<file path="src/rtl/oam_dma.sv">
// Sprite DMA: a $4014 write halts the CPU and copies one 256-byte page to OAMDATA,
// keeping get/put parity so every read lands on a get cycle.
module oam_dma #(
    parameter logic [15:0] OAMDATA_ADDR = 16'h2004,
    parameter int unsigned TRANSFER_LEN = 256
) (
    input  logic        i_clk,
    input  logic        i_reset_n,
    input  logic        i_cs_n,
    input  logic        i_rw,
    input  logic [7:0]  i_data,
    input  logic        i_cpu_rw,
    output logic        o_rdy,
    output logic        o_bus_en,
    output logic [15:0] o_address,
    output logic        o_rw,
    output logic [7:0]  o_data,
    input  logic [7:0]  i_mem_data,
    output logic        o_busy
);

    typedef enum logic [2:0] {
        IDLE,
        HALT,
        ALIGN,
        READ,
        WRITE
    } state_e;

    localparam logic [7:0] LAST_INDEX = 8'(TRANSFER_LEN - 1);

    state_e     state_q, state_d;
    logic [7:0] page_q, page_d;
    logic [7:0] index_q, index_d;
    logic [7:0] byte_q, byte_d;
    logic       r_put_q;

    always_ff @(negedge i_clk or negedge i_reset_n) begin
        if (!i_reset_n) begin
            state_q <= IDLE;
            page_q  <= '0;
            index_q <= '0;
            byte_q  <= '0;
            r_put_q <= 1'b0;
        end else begin
            state_q <= state_d;
            page_q  <= page_d;
            index_q <= index_d;
            byte_q  <= byte_d;
            r_put_q <= ~r_put_q;
        end
    end

    // Outputs decode from state and registers only, never from i_mem_data.
    always_comb begin
        state_d   = state_q;
        page_d    = page_q;
        index_d   = index_q;
        byte_d    = byte_q;
        o_rdy     = 1'b0;
        o_bus_en  = 1'b0;
        o_address = '0;
        o_rw      = 1'b1;
        o_data    = '0;
        o_busy    = 1'b1;
        case (state_q)
            IDLE: begin
                o_rdy  = 1'b1;
                o_busy = 1'b0;
                if (!i_cs_n && !i_rw) begin
                    page_d  = i_data;
                    index_d = '0;
                    state_d = HALT;
                end
            end
            HALT: begin
                // A CPU still writing ignores RDY, so wait until it reaches a read.
                if (i_cpu_rw) begin
                    state_d = r_put_q ? READ : ALIGN;
                end
            end
            ALIGN: begin
                state_d = READ;
            end
            READ: begin
                o_bus_en  = 1'b1;
                o_address = {page_q, index_q};
                byte_d    = i_mem_data;
                state_d   = WRITE;
            end
            WRITE: begin
                o_bus_en  = 1'b1;
                o_rw      = 1'b0;
                o_address = OAMDATA_ADDR;
                o_data    = byte_q;
                if (index_q == LAST_INDEX) begin
                    state_d = IDLE;
                end else begin
                    index_d = index_q + 8'd1;
                    state_d = READ;
                end
            end
            default: begin
                state_d = IDLE;
            end
        endcase
    end

endmodule

</file>
<file path="config.mk">
export PLATFORM = asap7
export DESIGN_NAME = oam_dma
export DESIGN_NICKNAME = d
export VERILOG_FILES = /design/src/rtl/oam_dma.sv
export SDC_FILE = /design/constraint.sdc
export NUM_CORES = 1
export LEC_CHECK = 0
export ABC_AREA = 1
export BUFFER_PORTS_ARGS = -buffer_cell BUFx4_ASAP7_75t_R
export CAP_MARGIN = 10
export CORE_ASPECT_RATIO = 0.7
export CORE_MARGIN = 1.2
export CORE_UTILIZATION = 50
export CORNER = TC
export DETAILED_ROUTE_END_ITERATION = 12
export GPL_TIMING_DRIVEN = 0
export PLACE_DENSITY = 0.83
export SYNTH_ARGS = -nofsm -noshare
export SYNTH_HDL_FRONTEND = slang
export SYNTH_SLANG_ARGS = --single-unit
</file>
<file path="constraint.sdc">
# times in ps, capacitances in fF
create_clock -name i_clk -period 360 [get_ports i_clk]
set_clock_uncertainty 5 [all_clocks]
set_input_delay 72 -clock i_clk [delete_from_list [all_inputs] [get_ports i_clk]]
set_output_delay 72 -clock i_clk [all_outputs]
set_load 3 [all_outputs]
</file>
Word level (Yosys, flattened, before mapping)
Index checks and enable logic that the tools add are counted.

Register bits after elaboration: 28. Latch bits: 0. Bits in writable memories: 0. Memory bits (read-only): 0. Bits of input ports: 21. Memories: 0.

Add/subtract/negate cells: 1. Multiply operators: 0. Div/mod/pow operators: 0. Magnitude comparators: 0. Equality and inequality tests: 8. Shift-type cells: 0. Muxes and demuxes: 14. Bitwise logic cells: 1. Reduce and logical (&&, ||, !) cells: 9.

Operator list (number): 16-bit one-hot mux with 2 select lines (1); 8-bit two-way mux (3); 8-bit one-hot mux with 2 select lines (1); 3-bit one-hot mux with 5 select lines (1); 8-bit by 1-bit adder with 8-bit output (second input constant) (1); 8-bit == test (second input constant) (1); 3-bit by 2-bit == test with 1-bit output (second input constant) (2); 3-bit two-way mux (2); 2-bit != test (second input constant) (3); 1-bit two-way mux (5); 2-bit AND reduction (2); 3-bit by 1-bit == test with 1-bit output (second input constant) (1); 3-bit == test (second input constant) (1); 3-bit zero test (1); 3-bit AND reduction (1); 1-bit zero test (2); 2-bit two-way mux (1); 2-bit nonzero test (1); 2-bit OR reduction (1); 1-bit logical AND (1); 1-bit inverter (1).

Longest topological paths before layout
Gate-level depths: netlist of the first run.

Depth after elaboration: 4. Depth in mapped cells: 7. Gate-level depth less buffers: 6.

==> impl_metrics.env, run 1 <==
export IMPL_status="finished, violations left"
export IMPL_violations="negative setup slack"
export IMPL_synth_area_per_cell_um2=0.145
export IMPL_wl_per_cell_um=1.68
export IMPL_grt_max_degree=29
export IMPL_finalSetupViolCount=28
export IMPL_drcViolationCount=0
export IMPL_antenna_cells=0
export IMPL_die_x_um=10.9
export IMPL_clk_pin_slew_worst_paths_ps=16
export IMPL_wirelength_um=570
export IMPL_fin_util_pct=82.8
export IMPL_grt_total_usage_pct=7.82
export IMPL_drt_iter0_markers=58
export IMPL_combPwrFrac_pct=58.3
export IMPL_synth_fa_ha_area_share_pct=0
export IMPL_start_kind="flop"
export IMPL_slew_viol_final=0
export IMPL_nets=319
export IMPL_timing_hold_violations_final=0
export IMPL_cts_sinks=28
export IMPL_syn2layout_area_growth_pct=57.4
export IMPL_cts_inserted_buffers=3
export IMPL_p_int_mw=0.377
export IMPL_synth_comb_area_leader="simple AND/OR/NAND/NOR gates"
export IMPL_portBuffers=48
export IMPL_cts_buffer_depth=2
export IMPL_r2r_slack_ps=76
export IMPL_grt_ovfl_total=0
export IMPL_seqPwrFrac_pct=28.5
export IMPL_postRouteAntennaNets=0
export IMPL_die_area_um2=90.6
export IMPL_hpwl_um=381
export IMPL_worstMarginPinSlew_ps=74.8
export IMPL_synthSimpleGateAreaFrac_pct=35.8
export IMPL_power_density_mw_per_mm2=17100
export IMPL_timing_final_ws_setup_ps=-157
export IMPL_ctsHoldBuffers=0
export IMPL_grt_pass1_wl_um=909
export IMPL_drive_gt1_share_pct=47.8
export IMPL_cts_tree="built"
export IMPL_synthXorXnorAreaFrac_pct=0
export IMPL_vias_per_cell=5.83
export IMPL_rows=21
export IMPL_p_sw_mw=0.298
export IMPL_gp_congestion=0.504
export IMPL_vias=1977
export IMPL_synthDistinctLibCells=27
export IMPL_pin_count=49
export IMPL_worstPathMaxFanout=5
export IMPL_die_h_um=8.33
export IMPL_grt_pass1_vias=1887
export IMPL_h_tree_depth=1
export IMPL_clk_latency_ps=72
export IMPL_path_class="flop to output pin"
export IMPL_start_util_pct=52.6
export IMPL_maxCapViolCount=0
export IMPL_min_path_type="flop to flop"
export IMPL_leakage_nw=38.8
export IMPL_required_ps=283
export IMPL_cts_root_buffer="BUFx2"
export IMPL_synth_seq_cells=28
export IMPL_swShare_pct=44.1
export IMPL_final_cell_area_um2=39.6
export IMPL_setup_worst_path_end_class="output pin"
export IMPL_relSlewSlack_pct=76.6
export IMPL_place_area_um2=33.6
export IMPL_p_clk_share_pct=13.2
export IMPL_netlist_area_um2=25.1
export IMPL_core_area_um2=47.8
export IMPL_synth_seq_area_share_pct=42.2
export IMPL_yosysWarnings=1
export IMPL_rsz0062_at_grt="true"
export IMPL_nFillCells=218
export IMPL_vdd_drop_max_mv=7.17
export IMPL_synth_compound_area_share_pct=13.2
export IMPL_critPathArrivalTime_ps=440
export IMPL_synth_cells=173
export IMPL_detail_route_first_pass_iterations=4
stage by stage:
stage	setup WS, ps	TNS, ps	instances	total power [mW]	hold WS [ps]
floorplan	-102	-2501	200	0.448	39.5
global placement	-135	-3798	290	0.507	41.3
detailed placement	-137	-3895	290	0.512	41.3
CTS	-158	-4186	337	0.661	41.6
global route	-167	-4466	339	0.702	43.5
finish	-157	-4200	339	0.675	41.9
flip-flops by register name, indices dropped and copies added (netlist names):
name / cells
index_q: 8
page_q: 8
state_q: 3
byte_q: 8
r_put_q: 1
power by group through the flow:
stage	logic (mW)	registers (mW)	clock network (mW)
after floorplan	0.246	0.184	0.0183
after global placement	0.302	0.186	0.0183
after detailed placement	0.306	0.188	0.0183
after CTS	0.384	0.190	0.0876
after global routing	0.411	0.194	0.0973
final	0.394	0.192	0.0889
synth_stat cells:
cell / instances / area [µm²]
AND2x2: 11 / 0.962
AND3x1: 1 / 0.0875
AO21x1: 14 / 1.22
AOI21x1: 6 / 0.700
BUFx12f: 1 / 0.262
BUFx16f: 1 / 0.321
BUFx3: 3 / 0.262
BUFx4f: 1 / 0.117
BUFx6f: 2 / 0.292
DFFASRHQNx1: 28 / 10.6
INVx1: 15 / 0.656
INVx2: 1 / 0.0583
INVx3: 1 / 0.0729
INVx6: 1 / 0.117
NAND2x1: 22 / 1.92
NAND2x2: 4 / 0.583
NAND3x1: 8 / 1.28
NAND3x2: 2 / 0.583
NOR2x1: 31 / 2.71
NOR2x2: 1 / 0.146
NOR3x1: 1 / 0.160
NOR3x2: 1 / 0.292
OA21x2: 8 / 0.816
OAI21x1: 5 / 0.583
OR2x2: 1 / 0.0875
OR3x1: 2 / 0.175
TIEHIx1: 1 / 0.0437
final timing paths:
check | from | to | cells after the start
setup / recovery | state_q[2]$_DFFE_NN0P_ | o_address[2] | 6
hold / removal | r_put_q$_DFF_NN0_ | r_put_q$_DFF_NN0_ | 0
setup reg to reg | state_q[0]$_DFFE_NN0P_ | index_q[1]$_DFFE_NN0P_ | 9
hold reg to reg | r_put_q$_DFF_NN0_ | r_put_q$_DFF_NN0_ | 0
max in group asynchronous | i_reset_n | index_q[3]$_DFFE_NN0P_ | 1
min in group asynchronous | i_reset_n | page_q[6]$_DFFE_NN0P_ | 1
cell usage in the layout (no fill, tap or decap), types with 6 or more instances in the layout:
cell / instances
INVx1: 41
BUFx6f: 38
DFFASRHQNx1: 28
TIEHIx1: 28
BUFx4: 20
NOR2x2: 17
NOR2x1: 15
NAND2x2: 15
BUFx3: 14
AO21x1: 12
NAND2x1: 11
OA21x2: 8
AND2x2: 7
AOI21x1: 6
kinds of logic after synthesis:
logic type / count (synthesis)
flip-flops: 28
other: 1
AND/OR/NAND/NOR: 85
buffers and inverters: 26
AO/OA/AOI/OAI: 33
final cells by class:
| type | instances | area [µm²] | area share, % |
|---|---|---|---|
| Clock inverter | 28 | 1.22 | 3.10 |
| Inverter | 17 | 0.919 | 2.32 |
| Multi-Input combinational cell | 118 | 14.6 | 36.8 |
| Tap cell | 42 | 1.22 | 3.10 |
| Sequential cell | 28 | 10.6 | 26.8 |
| Tie cell | 28 | 1.22 | 3.10 |
| Timing Repair Buffer | 66 | 7.99 | 20.2 |
| Buffer | 8 | 1.40 | 3.54 |
| Clock buffer | 4 | 0.423 | 1.07 |
routing by layer:
layer / vias up / wire [µm] / track usage [%]
M7: - / 0 / 0
M6: 0 / 0 / 0
M5: 0 / 20 / 2.28
M4: 32 / 55 / 3.54
M3: 132 / 277 / 15.1
M2: 1060 / 218 / 17.4
M1: 753 / - / -
timing repair:
action,4_1_cts,5_1_grt
endpoints found under the setup margin,28,28
gates cloned,2,0
pin swaps,5,2
setup buffers,14,2
gates resized for setup,81,4
critical path, stage by stage (launching register included):
cell         delay [ps]
DFFASRHQNx1          60
BUFx6f               24
NAND2x2              14
NOR2x2               21
BUFx6f               26
AO21x2               26
BUFx6f               18
No activity file was read; power rests on OpenSTA's default activity.
==> run 2: changes to the inputs <==
- ABC_AREA: 1 -> 0
- PLACE_DENSITY: 0.83 -> 0.84
- clock period: 360 -> 550 ps (I/O delays scaled with it)
==> impl_metrics.env, run 2 <==
export IMPL_final_cell_mix="INVx1, BUFx6f, DFFASRHQNx1, TIEHIx1"
export IMPL_reg_top3="byte_q x8, index_q x8, page_q x8"
export IMPL_crit_path_top_delay_cell="DFFASRHQNx1"
export IMPL_postRouteAntennaNets=0
export IMPL_min_path_type="flop to flop"
export IMPL_worstMarginPinSlew_ps=75.3
export IMPL_clk_latency_ps=72
export IMPL_cts_tree="built"
export IMPL_cts_buffer_depth=2
export IMPL_vdd_drop_max_mv=4.27
export IMPL_drive_gt1_share_pct=45.8
export IMPL_synth_area_per_cell_um2=0.141
export IMPL_power_density_mw_per_mm2=11700
export IMPL_core_area_um2=43.2
export IMPL_die_area_um2=84.3
export IMPL_detail_route_first_pass_iterations=2
export IMPL_nets=310
export IMPL_clk_pin_slew_worst_paths_ps=17
export IMPL_cts_inserted_buffers=3
export IMPL_synth_seq_cells=28
export IMPL_p_total_mw=0.441
export IMPL_synth_seq_area_share_pct=46.6
export IMPL_async_reset_ff_share_pct=100
export IMPL_reg2regPathDepth=9
export IMPL_grt_pass1_vias=1938
export IMPL_grt_max_degree=29
export IMPL_worstPathMaxFanout=7
export IMPL_synth_top_area_share_pct=46.6
export IMPL_cp_startpoint="state_q[2]$_DFFE_NN0P_"
export IMPL_vias=2049
export IMPL_crit_family="buffers and inverters"
export IMPL_antenna_cells=0
export IMPL_relSlewSlack_pct=76.5
export IMPL_path_class="flop to output pin"
export IMPL_path_depth=6
export IMPL_netlist_area_um2=22.8
export IMPL_cts_root_buffer="BUFx2"
export IMPL_synth_area_leaders="DFFASRHQNx1, NOR2x1, OA21x2"
export IMPL_grt_total_usage_pct=8.42
export IMPL_synth_cells=162
export IMPL_crit_chain="INVx2 -> OR3x1 -> BUFx6f -> BUFx12f -> NOR2x2 -> BUFx6f"
export IMPL_wl_per_cell_um=1.75
export IMPL_gp_congestion=0.564
export IMPL_combPwrFrac_pct=56.4
export IMPL_required_ps=435
export IMPL_finalSetupViolCount=28
export IMPL_start_kind="flop"
export IMPL_p_clk_share_pct=15.8
export IMPL_synth_most_common_cell="DFFASRHQNx1"
export IMPL_swShare_pct=40.7
export IMPL_h_tree_depth=1
export IMPL_die_x_um=10.5
export IMPL_rows=20
export IMPL_synth_commonest_cells="DFFASRHQNx1, NOR2x1, NAND2x1"
export IMPL_grt_pass1_wl_um=914
export IMPL_portBuffers=48
export IMPL_crit_path_max_incr_delay_ps=70
export IMPL_status="finished, violations left"
export IMPL_pin_count=49
export IMPL_pre_cts_ws_ps=-73.4
export IMPL_grt_ovfl_total=0
export IMPL_crit_top_cell="BUFx6f"
export IMPL_timing_final_ws_setup_ps=-116
export IMPL_synth_area_leader_cell="DFFASRHQNx1"
export IMPL_leakage_nw=38.5
export IMPL_cts_sinks=28
export IMPL_slew_viol_final=0
export IMPL_setup_worst_path_end_class="output pin"
export IMPL_r2r_slack_ps=253
export IMPL_seqPwrFrac_pct=27.8
export IMPL_drt_iter0_markers=20
export IMPL_rsz0062_at_grt="true"
export IMPL_cp_num_buf_inv=4
export IMPL_hpwl_um=355
export IMPL_timing_hold_violations_final=0
export IMPL_ctsHoldBuffers=0
export IMPL_synth_flop_cell="DFFASRHQNx1"
export IMPL_p_int_mw=0.261
export IMPL_vias_per_cell=6.25
export IMPL_p_sw_mw=0.179
export IMPL_layout_commonest_cell="INVx1"
export IMPL_syn2layout_area_growth_pct=64.7
export IMPL_violations="negative setup slack"
export IMPL_wirelength_um=575
export IMPL_drcViolationCount=0
export IMPL_synthDistinctLibCells=27
export IMPL_start_util_pct=52.8
export IMPL_endpoint="o_address[4]"
export IMPL_die_h_um=8.05
export IMPL_critPathArrivalTime_ps=551
export IMPL_rr_startpoint="state_q[1]$_DFFE_NN0P_"
export IMPL_yosysWarnings=1
export IMPL_maxCapViolCount=0
export IMPL_reg2reg_to="page_q[7]$_DFFE_NN0P_"
==> run 2: power by group through the flow <==
stage	logic, mW	registers, mW	clock network, mW
global route	0.257	0.124	0.0745
global placement	0.184	0.122	0.0120
CTS	0.234	0.122	0.0685
detailed placement	0.185	0.122	0.0120
floorplan	0.144	0.119	0.0120
finish	0.249	0.123	0.0694
==> run 2: kinds of logic (layout without fill, tap and decap cells) <==
logic type	Yosys count	count (layout)	synth area share, %
and+or+nand+nor	66	66	26.4
AOI/OAI and AO/OA	41	41	19.5
DFF	28	28	46.6
buffers and inverters	26	125	7.29
other	1	28	0.192
==> run 2: metrics by stage <==
step	cell area (µm²)	utilization, %	setup TNS, ps	hold WS [ps]	cells
6_report	37.5	87.0	-3059	45.7	328
4_1_cts	36.8	85.4	-2918	45.7	324
5_1_grt	37.5	87.0	-3316	47.6	328
3_5_place_dp	31.3	72.5	-1814	44.6	277
3_3_place_gp	31.3	72.5	-1826	43.6	277
2_1_floorplan	25.2	-	-836	42.1	189
==> run 2: cell type report <==
class	count	area (µm²)
Buffer	10	1.59
Sequential cell	28	10.6
Clock buffer	4	0.656
Timing Repair Buffer	68	8.43
Multi-Input combinational cell	107	11.9
Clock inverter	28	1.22
Tap cell	40	1.17
Inverter	15	0.744
Fill cell	178	5.63
Tie cell	28	1.22
==> run 2: repair_timing <==
| item | in CTS | in global routing |
|---|---|---|
| setup buffers | 14 | 4 |
| setup endpoints to repair | 28 | 28 |
| resized for setup | 73 | 7 |
| cloned | 2 | 0 |
| pin swaps | 3 | 1 |
==> run 2: per-layer routing <==
layer | up-vias | wire length [µm] | GRT usage (%)
M1 | 757 | - | -
M2 | 1074 | 195 | 18.5
M3 | 185 | 265 | 15.2
M4 | 33 | 87 | 4.90
M5 | 0 | 26 | 3.15
M6 | 0 | 0 | 0
M7 | - | 0 | 0
==> run 2: worst min-delay path by stage <==
stage | startpoint | endpoint | slack [ps] | cells past startpoint
after floorplan | r_put_q$_DFF_NN0_ | r_put_q$_DFF_NN0_ | 42 | 0
after global routing | r_put_q$_DFF_NN0_ | r_put_q$_DFF_NN0_ | 48 | 0
after CTS | r_put_q$_DFF_NN0_ | r_put_q$_DFF_NN0_ | 46 | 0
after detailed placement | r_put_q$_DFF_NN0_ | r_put_q$_DFF_NN0_ | 45 | 0
after global placement | r_put_q$_DFF_NN0_ | r_put_q$_DFF_NN0_ | 44 | 0
final | r_put_q$_DFF_NN0_ | r_put_q$_DFF_NN0_ | 46 | 0
==> run 3: changes to the inputs <==
--- a/config.mk
+++ b/config.mk
@@ -8,7 +8,5 @@
 export ABC_AREA = 0
 export BUFFER_PORTS_ARGS = -buffer_cell BUFx4_ASAP7_75t_R
-export CAP_MARGIN = 10
 export CORE_ASPECT_RATIO = 0.7
-export CORE_MARGIN = 1.2
 export CORE_UTILIZATION = 50
 export CORNER = TC
==> constraint.sdc (replaced) <==
# times in ps, capacitances in fF
create_clock -name i_clk -period 550 [get_ports i_clk]
set_clock_uncertainty 5 [all_clocks]
set_input_delay 82.5 -clock i_clk [delete_from_list [all_inputs] [get_ports i_clk]]
set_output_delay 82.5 -clock i_clk [all_outputs]
set_load 3 [all_outputs]
==> impl_metrics.env, run 3 (synthesis results as in run 2) <==
export IMPL_wl_m4_um=79
export IMPL_place_inst=277
export IMPL_fin_setup_tns_ps=-2260
export IMPL_die_area_um2=77.0
export IMPL_cts_inserted_buffers=3
export IMPL_min_path_type="flop to flop"
export IMPL_grt_total_usage_pct=8.71
export IMPL_postRouteAntennaNets=0
export IMPL_die_h_um=7.65
export IMPL_worstMarginPinSlew_ps=73.7
export IMPL_required_ps=463
export IMPL_wl_per_cell_um=1.60
export IMPL_layout_commonest_cell="INVx1"
export IMPL_rsz0062_at_grt="true"
export IMPL_vias_per_cell=6.13
export IMPL_gp_congestion=0.544
export IMPL_p_total_mw=0.419
export IMPL_finalSetupViolCount=28
export IMPL_cts_tree="built"
export IMPL_syn2layout_area_growth_pct=61.7
export IMPL_cts_root_buffer="BUFx2"
export IMPL_grt_pass1_wl_um=852
export IMPL_status="finished, violations left"
export IMPL_clk_latency_ps=75
export IMPL_vias=1992
export IMPL_drcViolationCount=0
export IMPL_cts_sinks=28
export IMPL_start_util_pct=52.8
export IMPL_grt_ovfl_total=0
export IMPL_final_cell_mix="INVx1, BUFx6f, DFFASRHQNx1, TIEHIx1, BUFx4"
export IMPL_wl_m3_um=235
export IMPL_maxCapViolCount=0
export IMPL_grt_pass1_vias=1913
export IMPL_portBuffers=48
export IMPL_relSlewSlack_pct=77.0
export IMPL_fin_util_pct=85.4
export IMPL_timing_final_ws_setup_ps=-87.4
export IMPL_clk_pin_slew_worst_paths_ps=16
export IMPL_antenna_cells=0
export IMPL_hpwl_um=347
export IMPL_worstPathMaxFanout=6
export IMPL_timing_hold_violations_final=0
export IMPL_ctsHoldBuffers=0
export IMPL_core_area_um2=43.2
export IMPL_wl_m2_um=176
export IMPL_drive_gt1_share_pct=44.6
export IMPL_die_x_um=10.1
export IMPL_drt_iter0_markers=31
export IMPL_vdd_drop_max_mv=3.82
export IMPL_reg_top3="byte_q x8, index_q x8, page_q x8"
export IMPL_nets=307
export IMPL_violations="negative setup slack"
export IMPL_detail_route_first_pass_iterations=4
export IMPL_rows=20
export IMPL_pre_cts_ws_ps=-46.4
export IMPL_wirelength_um=521
export IMPL_start_kind="flop"
export IMPL_h_tree_depth=1
export IMPL_slew_viol_final=0
export IMPL_pin_count=49
export IMPL_cts_buffer_depth=2
export IMPL_critPathArrivalTime_ps=550
export IMPL_setup_worst_path_end_class="output pin"
export IMPL_leakage_nw=37.4
export IMPL_path_class="flop to output pin"
export IMPL_grt_max_degree=29
export IMPL_finalNonFillerCells=325
export IMPL_power_density_mw_per_mm2=11400
-- run 3: path summary, 6_finish.rpt --
check / startpoint / end / slack, ps / cells after the start
min in group asynchronous: i_reset_n / r_put_q$_DFF_NN0_ / 289 / 1
max in group asynchronous: i_reset_n / state_q[0]$_DFFE_NN0P_ / 222 / 1
setup / recovery: state_q[2]$_DFFE_NN0P_ / o_address[2] / -87 / 6
hold / removal: r_put_q$_DFF_NN0_ / r_put_q$_DFF_NN0_ / 45 / 0
setup reg to reg: state_q[0]$_DFFE_NN0P_ / page_q[7]$_DFFE_NN0P_ / 259 / 8
hold reg to reg: r_put_q$_DFF_NN0_ / r_put_q$_DFF_NN0_ / 45 / 0
-- run 3: power by group --
part           leakage (nW)  total [mW]  internal (mW)  switching, mW
Combinational          31.2       0.238          0.130          0.108
Clock                  1.23      0.0584         0.0224         0.0360
Sequential             4.94       0.122         0.0924         0.0300
-- run 3: through the flow --
step / hold WS, ps / instance area [µm²]
final: 44.6 / 36.9
after global routing: 45.2 / 36.9
after floorplan: 42.1 / 25.2
after global placement: 43.8 / 31.3
after detailed placement: 43.8 / 31.3
after CTS: 44.7 / 35.9
-- run 3: area by class of cell --
cell class | instances | area (µm²)
plain buffers | 10 | 1.59
clock buffers | 4 | 0.423
clock inverters | 28 | 1.22
fillers | 173 | 6.30
inverters | 15 | 0.729
multi-input cells | 107 | 11.8
flip-flops and latches | 28 | 10.6
well taps | 40 | 1.17
tie cells | 28 | 1.22
repair buffers | 65 | 8.12
-- run 3: per-layer routing --
metal,up-vias,global-route usage (%),part of all wire (%)
M1,751,-,-
M2,1036,19.1,34
M3,163,15.3,45
M4,42,5.24,15
M5,0,3.82,5.6
M6,0,0,0
M7,-,0,0
-- run 3: what timing repair did --
item | CTS | global route
setup endpoints to repair | 28 | 28
cloned | 2 | 0
gates resized for setup | 56 | 17
pin swaps | 1 | 3
setup buffers | 13 | 2
-- run 3: worst max-delay path: stages, from the launching register on --
cell         delay [ps]
DFFASRHQNx1          69
INVx2                17
OR3x1                32
BUFx6f               24
INVx1                14
AO21x2               21
BUFx4                25
